### config.mk
export PLATFORM = asap7
export DESIGN_NAME = btc_dec_comp_code_sink_gen
export DESIGN_NICKNAME = d
export VERILOG_FILES = /design/src/rtl/btc_dec_comp_code_sink_gen.sv
export SDC_FILE = /design/constraint.sdc
export NUM_CORES = 2
export LEC_CHECK = 0
export ABC_AREA = 1
export BUFFER_PORTS_ARGS = -buffer_cell BUFx2_ASAP7_75t_R
export CAP_MARGIN = 20
export CORE_MARGIN = 1
export CORE_UTILIZATION = 55
export CORNER = WC
export CTS_CLUSTER_DIAMETER = 25
export DETAILED_ROUTE_END_ITERATION = 10
export GPL_TIMING_DRIVEN = 0
export PLACE_DENSITY = 0.74
export SLEW_MARGIN = 20
export SYNTH_ARGS = -nofsm -noshare
export SYNTH_HDL_FRONTEND = slang
export SYNTH_SLANG_ARGS = --single-unit
export TNS_END_PERCENT = 100
### constraint.sdc
# times in ps, capacitances in fF
create_clock -name iclk -period 9090 [get_ports iclk]
set_input_delay 454.5 -clock iclk [delete_from_list [all_inputs] [get_ports iclk]]
set_output_delay 454.5 -clock iclk [all_outputs]
set_load 2 [all_outputs]
### src/rtl/btc_dec_comp_code_sink_gen.sv
// Output sink for the BTC component-code decoder array.
// Column mode registers the parallel lane outputs straight through. Row mode
// assembles each lane's serial words into pDEC_NUM-wide vectors, holds one
// finished vector per lane and drains them lowest-lane-first. A two-stage
// path produces a saturating per-frame bit-error count.
module btc_dec_comp_code_sink_gen #(
    parameter int pEXTR_W  = 5,
    parameter int pERR_W   = 16,
    parameter int pDEC_NUM = 8
) (
    input  logic                          iclk,
    input  logic                          ireset,
    input  logic                          iclkena,
    input  logic                          irow_mode,
    input  logic [pDEC_NUM-1:0]           ival,
    input  logic [pDEC_NUM-1:0]           isof,
    input  logic [pDEC_NUM-1:0]           ieof,
    input  logic [pDEC_NUM-1:0]           imask,
    input  logic [pDEC_NUM*pEXTR_W-1:0]   iLextr,
    input  logic [pDEC_NUM-1:0]           ibitdat,
    input  logic [pDEC_NUM-1:0]           ibiterr,
    output logic                          oval,
    output logic                          osof,
    output logic                          oeof,
    output logic [pDEC_NUM*pEXTR_W-1:0]   oLextr,
    output logic [pDEC_NUM-1:0]           obitdat,
    output logic [pERR_W-1:0]             obiterr,
    output logic                          oerr_val,
    output logic                          oerr_zero,
    output logic                          ooverflow
);

    localparam int CNT_W = $clog2(pDEC_NUM);
    localparam int VEC_W = pDEC_NUM * pEXTR_W;
    localparam int PC_W  = $clog2(pDEC_NUM + 1);
    localparam int SUM_W = ((pERR_W > PC_W) ? pERR_W : PC_W) + 1;
    localparam logic [CNT_W-1:0] LAST_SLOT = CNT_W'(pDEC_NUM - 1);
    localparam logic [SUM_W-1:0] ERR_MAX   = SUM_W'({pERR_W{1'b1}});

    logic                mode_q;
    logic                mode_chg;
    logic [CNT_W-1:0]    cnt_q        [pDEC_NUM];
    logic [CNT_W-1:0]    cnt_d        [pDEC_NUM];
    logic [VEC_W-1:0]    asm_lextr_q  [pDEC_NUM];
    logic [VEC_W-1:0]    asm_lextr_d  [pDEC_NUM];
    logic [pDEC_NUM-1:0] asm_bit_q    [pDEC_NUM];
    logic [pDEC_NUM-1:0] asm_bit_d    [pDEC_NUM];
    logic [pDEC_NUM-1:0] asm_sof_q, asm_sof_d;
    logic [VEC_W-1:0]    hold_lextr_q [pDEC_NUM];
    logic [VEC_W-1:0]    hold_lextr_d [pDEC_NUM];
    logic [pDEC_NUM-1:0] hold_bit_q   [pDEC_NUM];
    logic [pDEC_NUM-1:0] hold_bit_d   [pDEC_NUM];
    logic [pDEC_NUM-1:0] hold_sof_q, hold_sof_d, hold_eof_q, hold_eof_d;
    logic [pDEC_NUM-1:0] pend_q, pend_d, grant;
    logic                ovf_q, ovf_d;

    logic                oval_q, oval_d, osof_q, osof_d, oeof_q, oeof_d;
    logic [VEC_W-1:0]    olextr_q, olextr_d;
    logic [pDEC_NUM-1:0] obitdat_q, obitdat_d;

    // current word merged into each lane's partial vector
    logic [CNT_W-1:0]    slot_w [pDEC_NUM];
    logic [VEC_W-1:0]    lex_w  [pDEC_NUM];
    logic [pDEC_NUM-1:0] bit_w  [pDEC_NUM];
    logic [pDEC_NUM-1:0] sof_w, done_w;

    logic [pDEC_NUM-1:0] err_e_q;
    logic                err_sop_q, err_any_q, err_eop_q;
    logic [pERR_W-1:0]   acc_q, acc_d;
    logic [SUM_W-1:0]    acc_sum;
    logic                err_val_q, err_zero_q;

    assign mode_chg = irow_mode ^ mode_q;
    // isolate lowest pending lane
    assign grant    = pend_q & (~pend_q + pDEC_NUM'(1));

    // merge the incoming word into its slot; isof restarts the vector at slot 0
    always_comb begin
        for (int g = 0; g < pDEC_NUM; g++) begin
            slot_w[g] = isof[g] ? '0 : cnt_q[g];
            lex_w[g]  = isof[g] ? '0 : asm_lextr_q[g];
            bit_w[g]  = isof[g] ? '0 : asm_bit_q[g];
            sof_w[g]  = isof[g] ? 1'b0 : asm_sof_q[g];
            lex_w[g][int'(slot_w[g]) * pEXTR_W +: pEXTR_W] = iLextr[g * pEXTR_W +: pEXTR_W];
            bit_w[g][slot_w[g]] = ibitdat[g];
            if (slot_w[g] == '0) sof_w[g] = isof[g];
            done_w[g] = ival[g] & ((slot_w[g] == LAST_SLOT) | ieof[g]);
        end
    end

    // lane assembly, holding buffers, pending flags and overflow
    always_comb begin
        cnt_d        = cnt_q;
        asm_lextr_d  = asm_lextr_q;
        asm_bit_d    = asm_bit_q;
        asm_sof_d    = asm_sof_q;
        hold_lextr_d = hold_lextr_q;
        hold_bit_d   = hold_bit_q;
        hold_sof_d   = hold_sof_q;
        hold_eof_d   = hold_eof_q;
        pend_d       = pend_q;
        ovf_d        = ovf_q;
        if (!irow_mode || mode_chg) begin
            for (int g = 0; g < pDEC_NUM; g++) begin
                cnt_d[g]       = '0;
                asm_lextr_d[g] = '0;
                asm_bit_d[g]   = '0;
            end
            asm_sof_d = '0;
            pend_d    = '0;
        end else begin
            pend_d = pend_q & ~grant;
            for (int g = 0; g < pDEC_NUM; g++) begin
                if (done_w[g]) begin
                    // overwriting a buffer nobody has read yet loses a vector
                    if (pend_q[g] && !grant[g]) ovf_d = 1'b1;
                    hold_lextr_d[g] = lex_w[g];
                    hold_bit_d[g]   = bit_w[g];
                    hold_sof_d[g]   = sof_w[g];
                    hold_eof_d[g]   = ieof[g];
                    pend_d[g]       = 1'b1;
                    cnt_d[g]        = '0;
                    asm_lextr_d[g]  = '0;
                    asm_bit_d[g]    = '0;
                    asm_sof_d[g]    = 1'b0;
                end else if (ival[g]) begin
                    cnt_d[g]       = slot_w[g] + CNT_W'(1);
                    asm_lextr_d[g] = lex_w[g];
                    asm_bit_d[g]   = bit_w[g];
                    asm_sof_d[g]   = sof_w[g];
                end
            end
        end
    end

    // output register source: lane 0 bypass in column mode, granted buffer in row mode
    always_comb begin
        oval_d    = 1'b0;
        osof_d    = 1'b0;
        oeof_d    = 1'b0;
        olextr_d  = olextr_q;
        obitdat_d = obitdat_q;
        if (!irow_mode) begin
            oval_d    = ival[0];
            osof_d    = isof[0];
            oeof_d    = ieof[0];
            olextr_d  = iLextr;
            obitdat_d = ibitdat;
        end else if (!mode_chg) begin
            for (int g = 0; g < pDEC_NUM; g++) begin
                if (grant[g]) begin
                    oval_d    = 1'b1;
                    osof_d    = hold_sof_q[g];
                    oeof_d    = hold_eof_q[g];
                    olextr_d  = hold_lextr_q[g];
                    obitdat_d = hold_bit_q[g];
                end
            end
        end
    end

    // saturating error accumulator; sop restarts the count
    always_comb begin
        acc_sum = (err_sop_q ? '0 : SUM_W'(acc_q)) + SUM_W'($countones(err_e_q));
        acc_d   = acc_q;
        if (err_any_q) acc_d = (acc_sum > ERR_MAX) ? {pERR_W{1'b1}} : acc_sum[pERR_W-1:0];
    end

    // all state registers, frozen while iclkena is low
    always_ff @(posedge iclk or posedge ireset) begin
        if (ireset) begin
            mode_q     <= 1'b0;
            for (int g = 0; g < pDEC_NUM; g++) begin
                cnt_q[g]        <= '0;
                asm_lextr_q[g]  <= '0;
                asm_bit_q[g]    <= '0;
                hold_lextr_q[g] <= '0;
                hold_bit_q[g]   <= '0;
            end
            asm_sof_q  <= '0;
            hold_sof_q <= '0;
            hold_eof_q <= '0;
            pend_q     <= '0;
            ovf_q      <= 1'b0;
            oval_q     <= 1'b0;
            osof_q     <= 1'b0;
            oeof_q     <= 1'b0;
            olextr_q   <= '0;
            obitdat_q  <= '0;
            err_e_q    <= '0;
            err_sop_q  <= 1'b0;
            err_any_q  <= 1'b0;
            err_eop_q  <= 1'b0;
            acc_q      <= '0;
            err_val_q  <= 1'b0;
            err_zero_q <= 1'b0;
        end else if (iclkena) begin
            mode_q       <= irow_mode;
            cnt_q        <= cnt_d;
            asm_lextr_q  <= asm_lextr_d;
            asm_bit_q    <= asm_bit_d;
            asm_sof_q    <= asm_sof_d;
            hold_lextr_q <= hold_lextr_d;
            hold_bit_q   <= hold_bit_d;
            hold_sof_q   <= hold_sof_d;
            hold_eof_q   <= hold_eof_d;
            pend_q       <= pend_d;
            ovf_q        <= ovf_d;
            oval_q       <= oval_d;
            osof_q       <= osof_d;
            oeof_q       <= oeof_d;
            olextr_q     <= olextr_d;
            obitdat_q    <= obitdat_d;
            err_e_q      <= ibiterr & ival & ~imask;
            err_sop_q    <= ival[0] & isof[0];
            err_any_q    <= |ival;
            err_eop_q    <= irow_mode ? |(ival & ieof) : (ival[0] & ieof[0]);
            acc_q        <= acc_d;
            err_val_q    <= err_eop_q;
            err_zero_q   <= (acc_d == '0);
        end
    end

    assign oval      = oval_q;
    assign osof      = osof_q;
    assign oeof      = oeof_q;
    assign oLextr    = olextr_q;
    assign obitdat   = obitdat_q;
    assign obiterr   = acc_q;
    assign oerr_val  = err_val_q;
    assign oerr_zero = err_zero_q;
    assign ooverflow = ovf_q;

endmodule

### Word-level counts from Yosys, hierarchy flattened

Cells that the tools add are included.
Widths: inputs -> output; s select.

* equality and inequality tests: 10
* add/subtract/negate cells: 25
* reduce and logical (&&, ||, !) cells: 63
* order comparisons: 17
* multiply operators: 8
* shifts and indexed selects: 16
* bitwise logic cells: 28
* muxes and demuxes: 220

Operator list (number)
* $mux 40: 34
* $bwmux 40: 8
* $mux 320: 1
* $shift 5x33->40 const A: 8
* $shiftx 5x33->40: 8
* $mux 8: 36
* $neg 6->33: 8
* $mux 1: 96
* $mux 3: 24
* $bwmux 8: 8
* $mux 64: 1
* $mul 3x3->6 const B: 8
* $mux 16: 3
* $and 8x8->8: 5
* $lt 3x4->1 const B: 8
* $reduce_and 3->1: 9
* $add 3x1->3 const B: 8
* $demux 1 s3: 8
* $eq 3x3->1 const B: 8
* $ge 3x1->1 const B: 8
* $logic_not 3->1: 8
* $mux 24: 1
* $not 8->8: 3
* $reduce_bool 3->1: 8
* other kinds (18): 70

* input bits: 92
* register bits: 906
* word-level logic and storage cells: 466
* output and inout port bits: 70

### Longest topological paths before layout

* word-level depth: 22
* gate-level depth with buffers: 19
* gate-level depth less buffers: 19

### Least setup slack after synthesis

Ideal clock, no wire load.

* kind: register -> register
* from: register err_e_q[1]
* to: register err_zero_q (netlist: oerr_zero)
* data required time: 9053.1 ps
* clock period less this slack: 943.7 ps
* arrival time: 906.8 ps
* buffers on the path: 0
* slack: 8146.3 ps
* stages on the path, launching flop included: 19
* setup time: 36.9 ps
* cells stage by stage: DFFASRHQNx1 FAx1 INVx1 FAx1 FAx1 INVx1 FAx1 NOR2x1 INVx1 OAI21x1 AOI21x1 OAI21x1 NAND3x2 NAND2x2 OAI21x1 NAND2x1 NOR2x1 NAND3x1 OAI21x1

* word-level cells in the longest chain between the ends: 8

RTL lines
* from (decl): line 67 `logic [pDEC_NUM-1:0] err_e_q;`
* from (signal assigned): line 214 `err_e_q <= ibiterr & ival & ~imask;`
* $add 1x1->2 (implied by the code) (*): line 164 `acc_sum = (err_sop_q ? '0 : SUM_W'(acc_q)) + SUM_W'($countones(err_e_q));`
* $add 2x2->3 (implied by the code) (*): line 164
* $add 3x3->4 (implied by the code) (*): line 164
* $add 16x4->17 (*): line 164
* $gt 17x16->1: line 166 `if (err_any_q) acc_d = (acc_sum > ERR_MAX) ? {pERR_W{1'b1}} : acc_sum[pERR_W-1:0];`
* $mux 16 (*) (2 in series): line 166
* $logic_not 16->1 (*): line 220 `err_zero_q <= (acc_d == '0);`
* to (signal assigned): line 220
* to (decl): line 71 `logic err_val_q, err_zero_q;`

Every way passes the cells marked *; elsewhere a longest branch is shown, timed or not.
A chain may end at the register's enable or synchronous reset.

### Worst setup path in the final report

Ends and elaborated chain as after synthesis.

==> flow_metrics.tcl <==
set metrics [dict create \
    status "completed" \
    utilization_pct 62.2 \
    worstPathMaxFanout 8 \
    maxCapViolCount 0 \
    p_int_uw 146 \
    grt_pass1_wl_mm 30.5 \
    crit_path_max_incr_delay_ps 136 \
    min_path_type "flop to flop" \
    drtPass1Iterations 4 \
    crit_required_ps 9213 \
    crit_path_start_kind "flop" \
    synth_comb_area_leader "compound AO/OA/AOI/OAI gates" \
    num_vias 57946 \
    tightestPinTransition_ps 213 \
    drive_gt1_share_pct 18.5 \
    cts.repair.resized 0 \
    rows 134 \
    pwr-share-clk_pct 30.4 \
    max_slew_margin_pct 33.6 \
    synthFlopType "DFFASRHQNx1" \
    clk_pin_slew_worst_paths_ps 25 \
    io-pin-count 162 \
    hold_buffers 0 \
    rsz0062_at_grt "no" \
    ys_ff_latch 906 \
    crit_chain "FAx1, INVx1, FAx1, FAx1, INVx1, FAx1, NOR2x1, INVx1, OAI21x1, AOI21x1, OAI21x1, NAND3x2, NAND2x2, OAI21x1, NAND2x1, NOR2x1, NAND3x1, OAI21x1" \
    synth_compound_gate_area_share_pct 27.3 \
    timing.final.hold_violations 0 \
    track_usage_pct 17.0 \
    synth-xor-area-share_pct 0.223 \
    ant_nets 0 \
    yosys.area_share.simple_pct 12.9 \
    setup_viol 0 \
    drt-vias-per-instance 8.49 \
    synth_top_cell_by_area "DFFASRHQNx1" \
    drc 0 \
    grt_start_max_net_pins 35 \
    syn2layout_area_growth_pct 12.5 \
    cp_top_family "adder cells" \
    slowest_stage "FAx1" \
    yosysUniqueCellTypes 43 \
    cts-root-buf "BUFx8" \
    die_h_um 38.3 \
    grt_overflow_total 0 \
    pwr-share-comb_pct 28.0 \
    cts_max_level 2 \
    synth_top_area_share_pct 47.3 \
    nets 6541 \
    synthAdderAreaFrac_pct 0.141 \
    p_sw_share_pct 34.2 \
    final_cell_mix "DFFASRHQNx1, TIEHIx1, BUFx2" \
    tritoncts "done" \
    syn_inst 5333 \
    fin_skew_ps 22.1 \
    insertion_delay_ps 162 \
    ys_seq_area_share_pct 47.3 \
    routedWlPerCell_um 3.16 \
    fmax_mhz 971 \
    dieArea_um2 1470 \
    crit_buf_inv 3 \
    p_leak_nw 8160 \
    finalCritPeriodShare_pct 11.3 \
    post-route-min-period_ps 1029 \
    path_class "flop to flop" \
    grt_pass1_vias 47697 \
    syn_area_per_cell_um2 0.136 \
    cts_buffers 52 \
    async_flop_share_pct 100 \
    core_um2 1310 \
    start_util_pct 55.3 \
    synthTopCellsByArea "DFFASRHQNx1, AO32x1, AO21x1, BUFx2, NOR2x1" \
    drt_iter0_markers 2023 \
    p_switching_uw 80.1 \
    hpwl_mm 16.7 \
    wl_mm 21.6 \
    crit_path_end_kind "flop" \
    drv_slew 0 \
    port_buffers 119 \
    ys.warnings.count 1 \
    gp_congestion 0.672 \
    antenna_cells 0 \
    netlist_area_um2 726 \
    power_density_nw_per_um2 287 \
    ir_worst_vdd_uv 164 \
    fillers 7154 \
    cts_buffer_depth 3 \
    crit_arrival_ps 1152 \
    seqPwrFrac_pct 41.6 \
    clock_sinks 906 \
    cts_setup_buffers 0 \
    die_w_um 38.3 \
    finalSetupTns_ps 0 \
]
-- kinds of logic after synthesis --
family | after synthesis
AOI/OAI and AO/OA | 1876
xor gates and xnor gates | 10
adders and majority gates | 5
buffers and inverters | 1482
DFF | 906
other | 1
and+or+nand+nor | 1053
-- final timing paths --
kind | startpoint | endpoint | slack [ps] | cells after the start
worst max-delay path | err_e_q[1] | oerr_zero | 8061 | 18
worst min-delay path | ooverflow | ooverflow | 83 | 1
worst max register to register | err_e_q[1] | oerr_zero | 8061 | 18
worst min register to register | ooverflow | ooverflow | 83 | 1
max in group asynchronous | ireset | asm_lextr_q[93] | 8313 | 10
min in group asynchronous | ireset | obiterr[14] | 314 | 2
-- worst reg2reg max path: cells and delay by family (launching register included) --
| family | cells | stage delay, ps |
|---|---|---|
| AO/OA/AOI/OAI | 5 | 170 |
| adder cells (fa/ha/maj) | 4 | 413 |
| buffers and inverters | 3 | 84 |
| flip-flops | 1 | 108 |
| AND/OR/NAND/NOR | 6 | 222 |
-- area by class of cell --
class / count / area, µm² / area share [%]
Tie cell: 906 / 39.6 / 4.86
Timing Repair Buffer: 152 / 19.0 / 2.32
Multi-Input combinational cell: 2944 / 294 / 36.1
Clock inverter: 19 / 2.19 / 0.268
Sequential cell: 906 / 343 / 42.1
Buffer: 758 / 55.8 / 6.84
Inverter: 724 / 31.9 / 3.91
Clock buffer: 77 / 20.0 / 2.45
Tap cell: 336 / 9.80 / 1.20
-- power groups by stage --
| stage | sequential [mW] | combinational, mW | clock (mW) |
|---|---|---|---|
| final | 0.0974 | 0.0655 | 0.0711 |
| after global routing | 0.0975 | 0.0676 | 0.0737 |
| after CTS | 0.0966 | 0.0645 | 0.0708 |
| after detailed placement | 0.0978 | 0.0643 | 0 |
| after global placement | 0.101 | 0.0623 | 0 |
| after floorplan | 0.0958 | 0.0512 | 0 |
-- metal layers --
| metal | part of all wire, % | vias up | global-route usage, % | wire length [µm] |
|---|---|---|---|---|
| M1 | - | 19484 | - | - |
| M2 | 30 | 31427 | 41.1 | 6530 |
| M3 | 45 | 6519 | 31.7 | 9750 |
| M4 | 21 | 496 | 8.89 | 4640 |
| M5 | 2.9 | 18 | 2.97 | 615 |
| M6 | 0.12 | 2 | 0.0667 | 26 |
| M7 | 0.056 | - | 0.0825 | 12 |
-- through the flow --
| stage | hold WS, ps | instance area (µm²) | setup slack [ps] | std cells | total power, mW |
|---|---|---|---|---|---|
| after floorplan | 78.4 | 765 | 4161 | 6238 | 0.147 |
| after global placement | 81.8 | 784 | 2811 | 6693 | 0.163 |
| after detailed placement | 82.7 | 794 | 8032 | 6726 | 0.162 |
| after CTS | 82.4 | 816 | 8056 | 6822 | 0.232 |
| after global routing | 85.8 | 816 | 8003 | 6822 | 0.239 |
| final | 83.0 | 816 | 8061 | 6822 | 0.234 |
-- state kept, by name, indices dropped and copies added (netlist names), 8 cells and up --
register      count
asm_lextr_q     320
hold_lextr_q    320
asm_bit_q        64
hold_bit_q       64
oLextr           40
cnt_q            24
obiterr          16
asm_sof_q         8
err_e_q           8
hold_eof_q        8
hold_sof_q        8
obitdat           8
pend_q            8
-- Yosys cell counts, drive strengths merged (2+ instances only) --
library cell / number
NAND3: 10
INV: 724
AO21: 799
XOR2: 8
AO22: 2
AOI22: 31
AOI211: 29
AND4: 3
AND3: 278
AOI21: 128
NOR2: 584
AND2: 76
AO32: 635
OA211: 21
DFFASRHQN: 906
OR5: 2
BUF: 758
XNOR2: 2
NAND2: 90
NOR3: 2
OR3: 6
FA: 5
OA21: 76
AO221: 41
OAI21: 113
No activity file was read; power rests on OpenSTA's default activity.
